## src/rtl/pipeline_hazard_ctrl_pkg.sv

```systemverilog
// Shared types and constants for the pipeline hazard sequencer.
// Build option HAZARD_PERF_CNT_EN (see top) adds event counters.
package pipeline_hazard_ctrl_pkg;

   typedef enum logic [1:0] {
      ST_INIT  = 2'd0,
      ST_RUN   = 2'd1,
      ST_WAIT  = 2'd2,
      ST_FAULT = 2'd3
   } hz_state_t;

   localparam logic [1:0] FWD_RF  = 2'b00;
   localparam logic [1:0] FWD_WB  = 2'b01;
   localparam logic [1:0] FWD_MEM = 2'b10;

   localparam logic [1:0] LOAD_SRC_DEF = 2'b01;
   localparam logic [4:0] REG_ZERO     = 5'd0;

   localparam int INIT_W = 4;
   localparam int WAIT_W = 8;

   // A later stage can supply rs only if it writes a real register that matches.
   function automatic logic fwd_hit(input logic we, input logic [4:0] wa, input logic [4:0] rs);
      return we && (wa != REG_ZERO) && (wa == rs);
   endfunction

endpackage

```

## src/rtl/pipeline_hazard_ctrl_if.sv

```systemverilog
// Hazard sequencer bundle: stage register info in, hold/bubble/forward controls out.
interface pipeline_hazard_ctrl_if;

   logic [4:0] rs1_ID, rs2_ID;
   logic [4:0] rs1_EX, rs2_EX;
   logic [4:0] writeAddress_EX;
   logic [1:0] resultSrc_EX;
   logic       PCSrc_EX;
   logic       regWrite_MEM;
   logic [4:0] writeAddress_MEM;
   logic       regWrite_WB;
   logic [4:0] writeAddress_WB;
   logic       memReq_MEM;
   logic       memReady;

   logic       stall_IF, stall_ID, stall_EX, stall_MEM;
   logic       flush_ID, flush_EX, flush_MEM, flush_WB;
   logic [1:0] forwardA_EX, forwardB_EX;
   logic       mem_fault;

   // Core side
   modport master (
      output rs1_ID, rs2_ID, rs1_EX, rs2_EX, writeAddress_EX, resultSrc_EX, PCSrc_EX,
             regWrite_MEM, writeAddress_MEM, regWrite_WB, writeAddress_WB,
             memReq_MEM, memReady,
      input  stall_IF, stall_ID, stall_EX, stall_MEM,
             flush_ID, flush_EX, flush_MEM, flush_WB,
             forwardA_EX, forwardB_EX, mem_fault
   );

   // Controller side
   modport slave (
      input  rs1_ID, rs2_ID, rs1_EX, rs2_EX, writeAddress_EX, resultSrc_EX, PCSrc_EX,
             regWrite_MEM, writeAddress_MEM, regWrite_WB, writeAddress_WB,
             memReq_MEM, memReady,
      output stall_IF, stall_ID, stall_EX, stall_MEM,
             flush_ID, flush_EX, flush_MEM, flush_WB,
             forwardA_EX, forwardB_EX, mem_fault
   );

endinterface

```

## src/rtl/pipeline_hazard_ctrl_fwd_sel.sv

```systemverilog
// Per-operand EX forwarding select; MEM result beats WB result, x0 never forwarded.
module hazard_forward_sel
   import pipeline_hazard_ctrl_pkg::*;
(
   input  logic       en,
   input  logic [4:0] rs_EX,
   input  logic       regWrite_MEM,
   input  logic [4:0] writeAddress_MEM,
   input  logic       regWrite_WB,
   input  logic [4:0] writeAddress_WB,
   output logic [1:0] fwd
);

   always_comb begin
      fwd = FWD_RF;
      if (en) begin
         if (fwd_hit(regWrite_MEM, writeAddress_MEM, rs_EX))
            fwd = FWD_MEM;
         else if (fwd_hit(regWrite_WB, writeAddress_WB, rs_EX))
            fwd = FWD_WB;
      end
   end

endmodule

```

## src/rtl/pipeline_hazard_ctrl.sv

```systemverilog
// Stall/flush/forward sequencer for the 5-stage core with post-reset purge and memory timeout.
// Define HAZARD_PERF_CNT_EN to add load-use / memory-wait / flush event counters.
module pipeline_hazard_ctrl
   import pipeline_hazard_ctrl_pkg::*;
#(
   parameter int         INIT_FLUSH_CYCLES = 4,
   parameter int         MEM_TIMEOUT       = 64,
   parameter logic [1:0] LOAD_SRC          = LOAD_SRC_DEF
) (
   input  logic                      clk,
   input  logic                      rst_n,
   pipeline_hazard_ctrl_if.slave     hz
`ifdef HAZARD_PERF_CNT_EN
   ,
   output logic [31:0]               loadUseCount,
   output logic [31:0]               memWaitCount,
   output logic [31:0]               flushCount
`endif
);

   hz_state_t           state, state_nxt;
   logic [INIT_W-1:0]   init_cnt, init_nxt;
   logic [WAIT_W-1:0]   wait_cnt, wait_nxt, wait_inc;
   logic                mem_busy, load_use, fwd_en, active;
   logic                ev_load_use, ev_flush;

   assign mem_busy = hz.memReq_MEM & ~hz.memReady;
   assign load_use = (hz.resultSrc_EX == LOAD_SRC) && (hz.writeAddress_EX != REG_ZERO) &&
                     ((hz.writeAddress_EX == hz.rs1_ID) || (hz.writeAddress_EX == hz.rs2_ID));
   assign wait_inc = wait_cnt + 1'b1;
   assign active   = (state == ST_RUN) || (state == ST_WAIT);

   always_ff @(posedge clk or negedge rst_n) begin
      if (!rst_n) begin
         state    <= ST_INIT;
         init_cnt <= '0;
         wait_cnt <= '0;
      end else begin
         state    <= state_nxt;
         init_cnt <= init_nxt;
         wait_cnt <= wait_nxt;
      end
   end

   always_comb begin
      state_nxt    = state;
      init_nxt     = init_cnt;
      wait_nxt     = wait_cnt;
      fwd_en       = 1'b0;
      ev_load_use  = 1'b0;
      ev_flush     = 1'b0;
      hz.stall_IF  = 1'b0;
      hz.stall_ID  = 1'b0;
      hz.stall_EX  = 1'b0;
      hz.stall_MEM = 1'b0;
      hz.flush_ID  = 1'b0;
      hz.flush_EX  = 1'b0;
      hz.flush_MEM = 1'b0;
      hz.flush_WB  = 1'b0;
      hz.mem_fault = 1'b0;
      case (state)
         ST_INIT: begin
            hz.stall_IF  = 1'b1;
            hz.flush_ID  = 1'b1;
            hz.flush_EX  = 1'b1;
            hz.flush_MEM = 1'b1;
            hz.flush_WB  = 1'b1;
            if (init_cnt == INIT_W'(INIT_FLUSH_CYCLES - 1)) begin
               init_nxt  = '0;
               state_nxt = ST_RUN;
            end else begin
               init_nxt  = init_cnt + 1'b1;
            end
         end
         ST_RUN, ST_WAIT: begin
            fwd_en = 1'b1;
            if (mem_busy) begin
               // Freeze dominates branch and load-use; only the WB register takes a bubble.
               hz.stall_IF  = 1'b1;
               hz.stall_ID  = 1'b1;
               hz.stall_EX  = 1'b1;
               hz.stall_MEM = 1'b1;
               hz.flush_WB  = 1'b1;
               wait_nxt     = wait_inc;
               state_nxt    = (wait_inc >= WAIT_W'(MEM_TIMEOUT)) ? ST_FAULT : ST_WAIT;
            end else begin
               wait_nxt  = '0;
               state_nxt = ST_RUN;
               if (hz.PCSrc_EX) begin
                  hz.flush_ID = 1'b1;
                  hz.flush_EX = 1'b1;
                  ev_flush    = 1'b1;
               end else if (load_use) begin
                  hz.stall_IF = 1'b1;
                  hz.stall_ID = 1'b1;
                  hz.flush_EX = 1'b1;
                  ev_load_use = 1'b1;
               end
            end
         end
         ST_FAULT: begin
            hz.mem_fault = 1'b1;
            hz.stall_IF  = 1'b1;
            hz.stall_ID  = 1'b1;
            hz.stall_EX  = 1'b1;
            hz.stall_MEM = 1'b1;
            hz.flush_WB  = 1'b1;
         end
         default: state_nxt = ST_INIT;
      endcase
   end

   hazard_forward_sel u_fwd_a (
      .en               (fwd_en),
      .rs_EX            (hz.rs1_EX),
      .regWrite_MEM     (hz.regWrite_MEM),
      .writeAddress_MEM (hz.writeAddress_MEM),
      .regWrite_WB      (hz.regWrite_WB),
      .writeAddress_WB  (hz.writeAddress_WB),
      .fwd              (hz.forwardA_EX)
   );

   hazard_forward_sel u_fwd_b (
      .en               (fwd_en),
      .rs_EX            (hz.rs2_EX),
      .regWrite_MEM     (hz.regWrite_MEM),
      .writeAddress_MEM (hz.writeAddress_MEM),
      .regWrite_WB      (hz.regWrite_WB),
      .writeAddress_WB  (hz.writeAddress_WB),
      .fwd              (hz.forwardB_EX)
   );

`ifdef HAZARD_PERF_CNT_EN
   // Saturating event counters, counted only while the pipeline is live.
   always_ff @(posedge clk or negedge rst_n) begin
      if (!rst_n) begin
         loadUseCount <= '0;
         memWaitCount <= '0;
         flushCount   <= '0;
      end else if (active) begin
         if (ev_load_use && (loadUseCount != '1)) loadUseCount <= loadUseCount + 1'b1;
         if (mem_busy    && (memWaitCount != '1)) memWaitCount <= memWaitCount + 1'b1;
         if (ev_flush    && (flushCount   != '1)) flushCount   <= flushCount + 1'b1;
      end
   end
`else
   logic unused_ev;
   assign unused_ev = ^{active, ev_load_use, ev_flush};
`endif

endmodule

```

## src/flat_wrapper.sv

```systemverilog
// flat-port wrapper written by rule: the top's interface ports become plain ports
module pipeline_hazard_ctrl_flat import pipeline_hazard_ctrl_pkg::*;
#(
   parameter int         INIT_FLUSH_CYCLES = 4,
   parameter int         MEM_TIMEOUT       = 64,
   parameter logic [1:0] LOAD_SRC          = LOAD_SRC_DEF
)
  (clk, rst_n, hz_rs1_ID, hz_rs2_ID, hz_rs1_EX, hz_rs2_EX, hz_writeAddress_EX, hz_resultSrc_EX, hz_PCSrc_EX, hz_regWrite_MEM, hz_writeAddress_MEM, hz_regWrite_WB, hz_writeAddress_WB, hz_memReq_MEM, hz_memReady, hz_stall_IF, hz_stall_ID, hz_stall_EX, hz_stall_MEM, hz_flush_ID, hz_flush_EX, hz_flush_MEM, hz_flush_WB, hz_forwardA_EX, hz_forwardB_EX, hz_mem_fault);
  pipeline_hazard_ctrl_if hz_i ();
  input  logic clk;
  input  logic rst_n;
  input wire logic [$bits(hz_i.rs1_ID)-1:0] hz_rs1_ID;
  input wire logic [$bits(hz_i.rs2_ID)-1:0] hz_rs2_ID;
  input wire logic [$bits(hz_i.rs1_EX)-1:0] hz_rs1_EX;
  input wire logic [$bits(hz_i.rs2_EX)-1:0] hz_rs2_EX;
  input wire logic [$bits(hz_i.writeAddress_EX)-1:0] hz_writeAddress_EX;
  input wire logic [$bits(hz_i.resultSrc_EX)-1:0] hz_resultSrc_EX;
  input wire logic [$bits(hz_i.PCSrc_EX)-1:0] hz_PCSrc_EX;
  input wire logic [$bits(hz_i.regWrite_MEM)-1:0] hz_regWrite_MEM;
  input wire logic [$bits(hz_i.writeAddress_MEM)-1:0] hz_writeAddress_MEM;
  input wire logic [$bits(hz_i.regWrite_WB)-1:0] hz_regWrite_WB;
  input wire logic [$bits(hz_i.writeAddress_WB)-1:0] hz_writeAddress_WB;
  input wire logic [$bits(hz_i.memReq_MEM)-1:0] hz_memReq_MEM;
  input wire logic [$bits(hz_i.memReady)-1:0] hz_memReady;
  output wire logic [$bits(hz_i.stall_IF)-1:0] hz_stall_IF;
  output wire logic [$bits(hz_i.stall_ID)-1:0] hz_stall_ID;
  output wire logic [$bits(hz_i.stall_EX)-1:0] hz_stall_EX;
  output wire logic [$bits(hz_i.stall_MEM)-1:0] hz_stall_MEM;
  output wire logic [$bits(hz_i.flush_ID)-1:0] hz_flush_ID;
  output wire logic [$bits(hz_i.flush_EX)-1:0] hz_flush_EX;
  output wire logic [$bits(hz_i.flush_MEM)-1:0] hz_flush_MEM;
  output wire logic [$bits(hz_i.flush_WB)-1:0] hz_flush_WB;
  output wire logic [$bits(hz_i.forwardA_EX)-1:0] hz_forwardA_EX;
  output wire logic [$bits(hz_i.forwardB_EX)-1:0] hz_forwardB_EX;
  output wire logic [$bits(hz_i.mem_fault)-1:0] hz_mem_fault;
  assign hz_i.rs1_ID = hz_rs1_ID;
  assign hz_i.rs2_ID = hz_rs2_ID;
  assign hz_i.rs1_EX = hz_rs1_EX;
  assign hz_i.rs2_EX = hz_rs2_EX;
  assign hz_i.writeAddress_EX = hz_writeAddress_EX;
  assign hz_i.resultSrc_EX = hz_resultSrc_EX;
  assign hz_i.PCSrc_EX = hz_PCSrc_EX;
  assign hz_i.regWrite_MEM = hz_regWrite_MEM;
  assign hz_i.writeAddress_MEM = hz_writeAddress_MEM;
  assign hz_i.regWrite_WB = hz_regWrite_WB;
  assign hz_i.writeAddress_WB = hz_writeAddress_WB;
  assign hz_i.memReq_MEM = hz_memReq_MEM;
  assign hz_i.memReady = hz_memReady;
  assign hz_stall_IF = hz_i.stall_IF;
  assign hz_stall_ID = hz_i.stall_ID;
  assign hz_stall_EX = hz_i.stall_EX;
  assign hz_stall_MEM = hz_i.stall_MEM;
  assign hz_flush_ID = hz_i.flush_ID;
  assign hz_flush_EX = hz_i.flush_EX;
  assign hz_flush_MEM = hz_i.flush_MEM;
  assign hz_flush_WB = hz_i.flush_WB;
  assign hz_forwardA_EX = hz_i.forwardA_EX;
  assign hz_forwardB_EX = hz_i.forwardB_EX;
  assign hz_mem_fault = hz_i.mem_fault;
  pipeline_hazard_ctrl #(.INIT_FLUSH_CYCLES(INIT_FLUSH_CYCLES), .MEM_TIMEOUT(MEM_TIMEOUT), .LOAD_SRC(LOAD_SRC)) u_core (.clk(clk), .rst_n(rst_n), .hz(hz_i));
endmodule
```

## config.mk

```make
export PLATFORM = asap7
export DESIGN_NAME = pipeline_hazard_ctrl_flat
export DESIGN_NICKNAME = d
export VERILOG_FILES = /design/src/rtl/pipeline_hazard_ctrl_pkg.sv /design/src/rtl/pipeline_hazard_ctrl_if.sv /design/src/rtl/pipeline_hazard_ctrl_fwd_sel.sv /design/src/rtl/pipeline_hazard_ctrl.sv /design/src/flat_wrapper.sv
export SDC_FILE = /design/constraint.sdc
export NUM_CORES = 1
export LEC_CHECK = 0
export BUFFER_PORTS_ARGS = -buffer_cell BUFx2_ASAP7_75t_R
export CORE_UTILIZATION = 47
export CORNER = TC
export CTS_BUF_LIST = BUFx8_ASAP7_75t_R
export DETAILED_ROUTE_END_ITERATION = 12
export PLACE_DENSITY = 0.8
export SETUP_SLACK_MARGIN = 5.0
export SYNTH_ARGS = -nofsm -noshare
export SYNTH_HDL_FRONTEND = slang
export SYNTH_SLANG_ARGS = --single-unit
```

## constraint.sdc

```tcl
# times in ps, capacitances in fF
create_clock -name clk -period 245 [get_ports clk]
set_clock_uncertainty 5 [all_clocks]
set_input_delay 12.25 -clock clk [delete_from_list [all_inputs] [get_ports clk]]
set_output_delay 12.25 -clock clk [all_outputs]
set_load 1 [all_outputs]
```

==> out/qor.csv, run 1 <==
metric;value;unit
arrival time worst endpoint;266;ps
Worst-Margin Slew;60.8;ps
Initial Util;48.5;%
Final Worst Setup Slack;-38.3;ps
kind of critical path;reg -> out;
RSZ-0062 raised after global routing;yes;
Setup TNS;-201;ps
Post-Layout Cell Count;273;
Slew headroom;81.0;%
Slew Viols, Final;0;
placed wire-length estimate;381;um
WL final;452;um
port bufs;56;
most used cell, CP;AND4x1;
DRT iter0 DRCs;28;
TritonCTS buffer count;3;
cells along the critical path;XOR2x2, AND3x1, AND4x1, AND4x1, BUFx3;
die area;69.4;um^2
nets@finish;273;
Placed Cells;259;
Seq/Total Area, Yosys;28.2;%
final core occ;72.0;%
yosys warns;1;
Static Leakage;0.0250;uW
syn avg cell area;0.142;um^2
MaxCap Viol Count;0;
cells after synthesis;133;
Final Hold Fails;0;
Hold/Removal Path Class;in -> async;
Max clock buf depth;2;
Crit Path Max Fanout;4;
Worst setup SP type;flop;
Req. time, crit path;228;ps
area grow syn2layout;48.6;%
width of the die;8.33;um
PwrDens;12800;mW/mm^2
core area;38.9;um^2
vias;1670;
Worst path slowest cell;DFFASRHQNx1;
Synth Register Bits;14;
Max Fclk;3530;MHz
share of cells above drive strength 1;59.5;%
Die H;8.33;um
largest net degree at the start of global routing;15;
status;complete, but fails checks;
FFs w/ async S/R, synth;100;%
Total Power;359;uW
Clock Tree Root;BUFx8;
main flop type after synthesis;DFFASRHQNx1;
Max IR drop VDD;0.00412;V
CTS tree;built;
Detailed Routing Iterations Pass 1;4;
H-tree depth;1;
Cell Rows;23;
Num Clock Sinks;14;
Antenna Nets Post-Route;0;
Final min period;283;ps
routability cong.;0.556;
Vias/cell;6.12;
Worst path max stage delay;71;ps
failing checks;setup timing;
Final setup viols;13;
Synth Cell Area;18.9;um^2
DR WL/cell;1.66;um
drt drc;0;
synth unique cells;24;
first-pass GRT wire length;729;um
diodes inserted;0;
CTS clock-pin slew for the worst setup and hold paths;12;ps
Total Routing Usage GR;8.30;%
Clock Latency Late Sink;43;ps
gr ovfl total;0;
I/O Pins;57;
CP endpoint kind;output port;
vias in the first global route;1673;
fin crit share;116;%
==> sequential cells by signal, indices dropped and copies added (netlist names) <==
name and flops:
u_core.wait_cnt 8, u_core.state 2, u_core.init_cnt 4
==> synthesized netlist by cell type, drive strengths merged (4+ instances only) <==
| cell type | n | share of area [%] |
|---|---|---|
| OR5 | 4 | 2.5 |
| INV | 11 | 2.6 |
| AND3 | 6 | 2.8 |
| NOR2 | 4 | 1.9 |
| DFFASRHQN | 14 | 28 |
| AND5 | 5 | 3.1 |
| AO21 | 9 | 4.2 |
| AOI21 | 4 | 2.5 |
| OR3 | 8 | 3.7 |
| OA21 | 7 | 3.8 |
| XNOR2 | 32 | 27 |
| OAI21 | 9 | 5.6 |
==> metrics by stage <==
stage | hold slack, ps | cell area (um^2) | setup slack, ps
after floorplan | -13.9 | 19.4 | -21.3
after global placement | 15.4 | 25.8 | 1.50
after detailed placement | 16.0 | 25.8 | -3.21
after CTS | 1.40 | 27.7 | -45.2
after global routing | 2.78 | 28.0 | -47.0
final | 0.349 | 28.0 | -38.3
==> worst max-delay path, delay by kind of cell (launching register included) <==
family,cells,cell delay (ps)
xor+xnor,1,46
buf+inv,1,18
flops,1,71
simple gates,3,88
==> layer usage <==
layer	GRT usage, %	wire length [um]
M7	0	0
M6	0	0
M5	3.56	29
M4	4.42	60
M3	16.1	208
M2	16.8	154
==> timing repair <==
item | 4_1_cts | 5_1_grt
endpoints found under the hold margin | 15 | 0
resized for setup | 19 | 2
hold buffers | 3 | 0
endpoints found under the setup margin | 14 | 18
setup buffers | 5 | 4
pin swaps | 11 | 9
==> final cells by class <==
cell class,count,area (um^2)
fillers,171,10.9
tie cells,14,0.612
inverters,11,0.496
clock buffers,3,0.525
repair buffers,80,6.81
well taps,46,1.34
multi-input cells,105,12.9
flip-flops and latches,14,5.31
==> final timing paths <==
| kind | startpoint | endpoint | slack [ps] | cells after the start |
|---|---|---|---|---|
| worst min-delay path | rst_n | u_core.init_cnt[3]$_DFFE_PN0P_ | 0.3 | 3 |
| worst max register to register | u_core.state[0]$_DFFE_PN0P_ | u_core.wait_cnt[5]$_DFFE_PN0P_ | -6 | 6 |
| worst min register to register | u_core.wait_cnt[7]$_DFFE_PN0P_ | u_core.wait_cnt[7]$_DFFE_PN0P_ | 55 | 1 |
| min in group clk | hz_memReady | u_core.state[1]$_DFFE_PN0P_ | 3 | 3 |
| max in group asynchronous | rst_n | u_core.state[1]$_DFFE_PN0P_ | 219 | 3 |
| worst max-delay path | u_core.state[1]$_DFFE_PN0P_ | hz_forwardB_EX[0] | -38 | 5 |
==> cell families (layout without fill, tap and decap cells) <==
logic type | count (synthesis) | count (layout) | synth area share (%)
and+or+nand+nor | 39 | 39 | 19.8
xor gates and xnor gates | 34 | 34 | 29.0
AOI/OAI and AO/OA | 32 | 32 | 19.1
DFF | 14 | 14 | 28.2
buffers and inverters | 13 | 94 | 3.71
other | 1 | 14 | 0.232
==> cell usage in the layout, fill, tap and decap left out, types with 4 or more instances in the layout <==
master | netlist | routed
AND3x1 | 6 | 6
OR3x1 | 8 | 7
DFFASRHQNx1 | 14 | 14
OR5x1 | 4 | 4
OA21x2 | 7 | 7
BUFx3 | 0 | 22
TIEHIx1 | 1 | 14
AND5x1 | 5 | 5
AO21x1 | 9 | 9
BUFx6f | 1 | 9
INVx1 | 11 | 10
AOI21x1 | 4 | 4
OAI21x1 | 9 | 9
BUFx2 | 1 | 49
XNOR2x2 | 31 | 31
==> power breakdown <==
| group | leakage [uW] | internal [uW] | switching (uW) | total [uW] |
|---|---|---|---|---|
| Sequential | 0.00219 | 67.5 | 11.7 | 79.2 |
| Clock | 0.000716 | 41.5 | 21.3 | 62.8 |
| Combinational | 0.0221 | 130 | 87.1 | 217 |
Note: power is estimated with default switching activity, not from simulation.
==> inputs of run 2 (changes only) <==
Settings changed: PLACE_DENSITY 0.8 to not set, PLACE_DENSITY_LB_ADDON set to 0.15.
==> run 2 against run 1 <==
The run still ends with setup timing unresolved; routed wire length shrank 1.3%; count of clock-buffer cells in the layout unchanged; sequential share of layout area shrank 0.40 points; sequential power is 2% lower; first-iteration DRC count decreased by 57%; clock power barely moved; core utilization is 1.5 points higher; power increased by 3.5%; die area is the same; final cell count is 3.3% higher; critical path type unchanged; largest power group unchanged.
==> out/qor.csv, run 2 (synthesis gave the netlist of run 1 again) <==
metric;value;unit;change
status;complete, but fails checks;;
failing checks;setup timing;;
Worst Hold Endpoint;u_core.state[1]$_DFFE_PN0P_;;
CTS tree;built;;
Initial Util;48.5;%;unchanged
setup slack, reg-to-reg;-6;ps;about the same
Slew Viols, Final;0;;unchanged
Static Leakage;0.0259;uW;+3.8%
vias;1674;;+0.24%
DRT iter0 DRCs;12;;-57%
hold_sp;hz_memReady;;
reg-to-reg endpoint;u_core.init_cnt[0]$_DFFE_PN0P_;;
Max Fclk;3470;MHz;-1.7%
multi-input logic area;12.9;um^2;unchanged
largest net degree at the start of global routing;15;;unchanged
commonest cells after routing, fill and taps aside;BUFx2 (49), BUFx3 (34), XNOR2x2 (31);;
nets@finish;282;;+3.3%
Buffers & Inverters on Critical Path;2;;+1
Final Worst Setup Slack;-43.2;ps;-4.92 ps
Antenna Nets Post-Route;0;;unchanged
Detailed Routing Iterations Pass 1;2;;-2
Num Clock Sinks;14;;unchanged
max reg flops;8;;unchanged
Seq. cell area;5.31;um^2;unchanged
most common cell after layout, fill and taps aside;BUFx2;;
arrival time worst endpoint;271;ps;+5 ps
Clock Tree Root;BUFx8;;
CTS clock-pin slew for the worst setup and hold paths;12;ps;about the same
WL final;446;um;-1.3%
Final Hold Fails;0;;unchanged
I/O Pins;57;;unchanged
Setup TNS;-235;ps;-34.5 ps
Clock Latency Late Sink;43;ps;about the same
die area;69.4;um^2;unchanged
Placed Cells;259;;unchanged
CP Depth;6;;+1
Worst path slowest cell;DFFASRHQNx1;;
placed wire-length estimate;369;um;-3.0%
port bufs;56;;unchanged
Hold/Removal Path Class;in -> reg;;
gr ovfl total;0;;unchanged
Total Routing Usage GR;8.24;%;-0.061 points
Max IR drop VDD;0.00467;V;+13%
width of the die;8.33;um;unchanged
area grow syn2layout;51.8;%;
MaxCap Viol Count;0;;unchanged
Slew headroom;81.4;%;+0.40 points
H-tree depth;1;;unchanged
routability cong.;0.543;;-2.3%
Vias/cell;5.94;;-3.0%
fin crit share;118;%;+2.0 points
M2 usage;15.5;%;-1.3 points
largest registers;u_core.wait_cnt x8, u_core.init_cnt x4, u_core.state x2;;
Die H;8.33;um;unchanged
kind of critical path;reg -> out;;
Crit Path Max Fanout;3;;-1
GR M3 Demand/Resource;16.8;%;+0.75 points
diodes inserted;0;;unchanged
fillers;185;;+8.2%
RSZ-0062 raised after global routing;yes;;
Cell Rows;23;;unchanged
grt peak-use layer;M3;;
final core occ;73.6;%;+1.5 points
Post-Layout Cell Count;282;;+3.3%
DR WL/cell;1.58;um;-4.5%
cells along the critical path;BUFx3, XOR2x2, AND3x1, AND4x1, AND4x1, BUFx3;;
first-pass GRT wire length;721;um;-1.1%
Worst setup SP type;flop;;
core area;38.9;um^2;unchanged
M4 GRT Util;4.78;%;+0.36 points
Top Family by Delay on Critical Path;simple AND/OR/NAND/NOR gates;;
Final min period;288;ps;+4.92 ps
share of cells above drive strength 1;60.6;%;+1.1 points
Req. time, crit path;228;ps;about the same
Max clock buf depth;2;;unchanged
RR Startpoint;u_core.state[1]$_DFFE_PN0P_;;
CP endpoint kind;output port;;
Worst path max stage delay;60;ps;-11 ps
PwrDens;13000;mW/mm^2;+1.3%
Hold Path Cell Cnt;3;;
Largest Register;u_core.wait_cnt;;
vias in the first global route;1693;;+1.2%
Total Power;371;uW;+3.5%
R2R depth;9;;+3
TritonCTS buffer count;3;;unchanged
Worst-Margin Slew;59.5;ps;-1.28 ps
Final setup viols;10;;-3
drt drc;0;;unchanged
run 2: power by group:
part | leakage, uW | internal (uW) | switching [uW]
Clock | 0.000716 | 41.5 | 21.6
Sequential | 0.00219 | 67.5 | 10.1
Combinational | 0.0230 | 139 | 91.8
Total | 0.0259 | 248 | 123
run 2: metrics by stage:
stage / instance area (um^2) / hold slack, ps / setup WS, ps
6_report: 28.6 / 3.18 / -43.2
5_1_grt: 28.6 / 3.26 / -49.2
3_5_place_dp: 25.8 / 15.3 / -14.0
2_1_floorplan: 19.4 / -13.9 / -21.3
3_3_place_gp: 25.8 / 14.8 / -10.7
4_1_cts: 27.8 / 0.468 / -43.9
run 2: final cells by class:
type / instances / share of cell area, %
Multi-Input combinational cell: 105 / 45.2
Timing Repair Buffer: 89 / 25.9
Sequential cell: 14 / 18.5
Tap cell: 46 / 4.69
Tie cell: 14 / 2.14
Clock buffer: 3 / 1.83
Inverter: 11 / 1.68
run 2: how the worst max path moves through the flow:
stage	startpoint	endpoint
after floorplan	u_core.state[1]$_DFFE_PN0P_	u_core.state[0]$_DFFE_PN0P_
after global placement	u_core.state[0]$_DFFE_PN0P_	hz_forwardB_EX[0]
after detailed placement	u_core.state[0]$_DFFE_PN0P_	hz_forwardB_EX[0]
after CTS	u_core.state[1]$_DFFE_PN0P_	hz_forwardB_EX[0]
after global routing	u_core.state[1]$_DFFE_PN0P_	hz_forwardB_EX[0]
final	u_core.state[0]$_DFFE_PN0P_	hz_forwardB_EX[0]
run 2: metal layers:
layer | part of all wire, % | vias up | wire (um)
M5 | 5.2 | 0 | 23
M6 | 0 | 0 | 0
M3 | 48 | 102 | 216
M1 | - | 660 | -
M4 | 12 | 21 | 54
M7 | 0 | - | 0
M2 | 34 | 891 | 151
run 2: repair_timing:
item / CTS / global route
hold buffers: 3 / 1
pin swaps: 10 / 9
setup buffers: 9 / 11
endpoints found under the hold margin: 15 / 1
endpoints found under the setup margin: 9 / 17
resized for setup: 20 / 4
cloned: 0 / 0
run 2: worst min-delay path: stages:
cell and delay [ps]:
BUFx2 15, INVx1 14, AO31x2 22
==> inputs of run 3 (changes only) <==
Settings changed: ABC_AREA set to 1, CORE_UTILIZATION 47 to 40.
Clock period 245 ps to 360 ps, I/O delays scaled along.
==> run 3 against run 2 <==
The run now ends clean; routed wire length down 16%; hold slack better by 2.1 ps; clock power down 16%; combinational power down 35%; register-to-register slack better by 120 ps; sequential share of layout area up 0.90 points; non-clock buffer count down 31.
==> out/qor.csv, run 3 <==
metric;value;unit;change
status;finished clean;;
synth unique cells;27;;+13%
drt drc;0;;unchanged
cells after synthesis;156;;+17%
kind of critical path;reg -> out;;
Num Clock Sinks;14;;unchanged
Final Hold Fails;0;;unchanged
Placed Cells;276;;+6.6%
syn avg cell area;0.130;um^2;-8.0%
post-synth top area share;26.1;%;-2.1 points
most common cell after layout, fill and taps aside;BUFx2;;
diodes inserted;0;;unchanged
Post-Layout Cell Count;282;;unchanged
Static Leakage;0.0197;uW;-24%
nets@finish;275;;-2.5%
count leader, synth;XNOR2x2;;
Req. time, crit path;337;ps;+109 ps
Final setup viols;0;;-10
core area;49.7;um^2;+28%
yosys warns;1;;unchanged
vias in the first global route;1543;;-8.9%
Antenna Nets Post-Route;0;;unchanged
vias;1518;;-9.3%
Final min period;309;ps;
gr ovfl total;0;;unchanged
CTS tree;built;;
Cell Rows;26;;+13%
TritonCTS buffer count;3;;unchanged
largest net degree at the start of global routing;15;;unchanged
RSZ-0062 raised after global routing;no;;
commonest cells after routing, fill and taps aside;BUFx2 (58), XNOR2x2 (24), INVx1 (21);;
area grow syn2layout;34.1;%;
share of cells above drive strength 1;52.6;%;-8.0 points
Max clock buf depth;2;;unchanged
Synth Register Bits;14;;unchanged
MaxCap Viol Count;0;;unchanged
PwrDens;9700;mW/mm^2;-25%
Max Fclk;3240;MHz;
Worst-Margin Slew;60.6;ps;+1.08 ps
die area;83.4;um^2;+20%
Hold/Removal Path Class;in -> async;;
max reg flops;8;;unchanged
main flop type after synthesis;DFFASRHQNx1;;
Place WS;98.2;ps;+112 ps
Clock Latency Late Sink;43;ps;about the same
Final Worst Setup Slack;51.4;ps;+94.7 ps
Seq/Total Area, Yosys;26.1;%;-2.1 points
Crit Path Max Fanout;9;;+6
Vias/cell;5.38;;-9.3%
placed wire-length estimate;340;um;-7.9%
Detailed Routing Iterations Pass 1;2;;unchanged
Largest Register;u_core.wait_cnt;;
Slew Viols, Final;0;;unchanged
largest registers;u_core.wait_cnt x8, u_core.init_cnt x4, u_core.state x2;;
Worst setup SP type;flop;;
final core occ;55.0;%;-19 points
I/O Pins;57;;unchanged
Slew headroom;81.1;%;-0.34 points
fin crit share;85.7;%;
Total Routing Usage GR;5.65;%;-2.6 points
FFs w/ async S/R, synth;100;%;unchanged
CP endpoint kind;output port;;
Clock Tree Root;BUFx8;;
arrival time worst endpoint;286;ps;+15 ps
WL final;373;um;-16%
width of the die;9.13;um;+9.6%
Post-CTS Setup Bufs;0;;-9
port bufs;56;;unchanged
H-tree depth;1;;unchanged
first-pass GRT wire length;634;um;-12%
routability cong.;0.503;;-7.3%
DRT iter0 DRCs;40;;+28
hold-fix buffer count after cts;2;;-1
most frequent cells after synthesis;XNOR2x2 (24), INVx1 (21), NOR2x1 (16), DFFASRHQNx1 (14), AND3x1 (12);;
top post-synthesis cells by area;DFFASRHQNx1 (26%), XNOR2x2 (19%), NOR2x1 (6.9%);;
Synth Cell Area;20.4;um^2;+8.0%
post-synth top area cell;DFFASRHQNx1;;
Die H;9.13;um;+9.6%
post-CTS sizing;0;;-100%
Setup TNS;0;ps;+235 ps
DR WL/cell;1.32;um;-16%
Initial Util;41.0;%;-7.5 points
CTS clock-pin slew for the worst setup and hold paths;13;ps;about the same
Max IR drop VDD;0.00217;V;-54%
[run 3: cell count changes after synthesis, sizes merged, moves of 6 or more]
cell,previous run,this run
NOR2,4,19
INV,11,24
AND2,2,10
XNOR2,32,24
AND3,6,12
XOR2,2,8
[run 3: report_power, final]
group          internal [uW]  total (uW)  switching [uW]
logic                   71.2         149            77.5
registers               52.1        63.0            11.0
clock network           37.5        53.0            15.5
total                    161         265             104
[run 3: worst paths after layout]
| path | startpoint | slack [ps] | endpoint | cells after the start |
|---|---|---|---|---|
| min reg2reg | u_core.wait_cnt[0]$_DFFE_PN0P_ | 63 | u_core.wait_cnt[0]$_DFFE_PN0P_ | 1 |
| min in group clk | hz_memReady | 16 | u_core.state[0]$_DFFE_PN0P_ | 4 |
| max in group asynchronous | rst_n | 329 | u_core.wait_cnt[7]$_DFFE_PN0P_ | 3 |
| max reg2reg | u_core.state[0]$_DFFE_PN0P_ | 111 | u_core.wait_cnt[4]$_DFFE_PN0P_ | 7 |
| max | u_core.state[0]$_DFFE_PN0P_ | 51 | hz_flush_EX | 8 |
| min | rst_n | 5 | u_core.init_cnt[2]$_DFFE_PN0P_ | 3 |
[run 3: cell type report]
class	count	area [um^2]
Timing Repair Buffer	58	4.23
Tap cell	52	1.52
Clock buffer	4	0.700
Tie cell	14	0.612
Sequential cell	14	5.31
Multi-Input combinational cell	116	13.7
Fill cell	282	22.4
Inverter	24	1.20
[run 3: critical path, cell delays in order, from the launching register on]
cell and delay [ps]:
DFFASRHQNx1 72, AND2x4 33, NOR2x2 27, INVx6 19
NOR2x2 18, AO21x2 34, INVx3 8, OAI21x1 9
BUFx2 21
[run 3: cells by family after synthesis]
family,share of synthesized area [%]
and+or+nand+nor,29.2
xor gates and xnor gates,25.2
AOI/OAI and AO/OA,13.0
buffers and inverters,6.23
DFF,26.1
other,0.215
[run 3: metal layers]
layer / up-vias / GRT usage (%) / wire, um
M7: - / 0 / 0
M6: 0 / 0 / 0
M5: 0 / 2.90 / 22
M4: 30 / 2.83 / 40
M3: 92 / 10.3 / 166
M2: 766 / 11.7 / 144
M1: 630 / - / -
[run 3: metrics by stage]
stage	total power [uW]	hold slack (ps)	cell area [um^2]
floorplan	176	-8.16	20.9
global route	275	6.64	27.3
global placement	213	21.8	26.4
finish	265	5.25	27.3
CTS	268	5.72	27.3
detailed placement	214	21.6	26.4
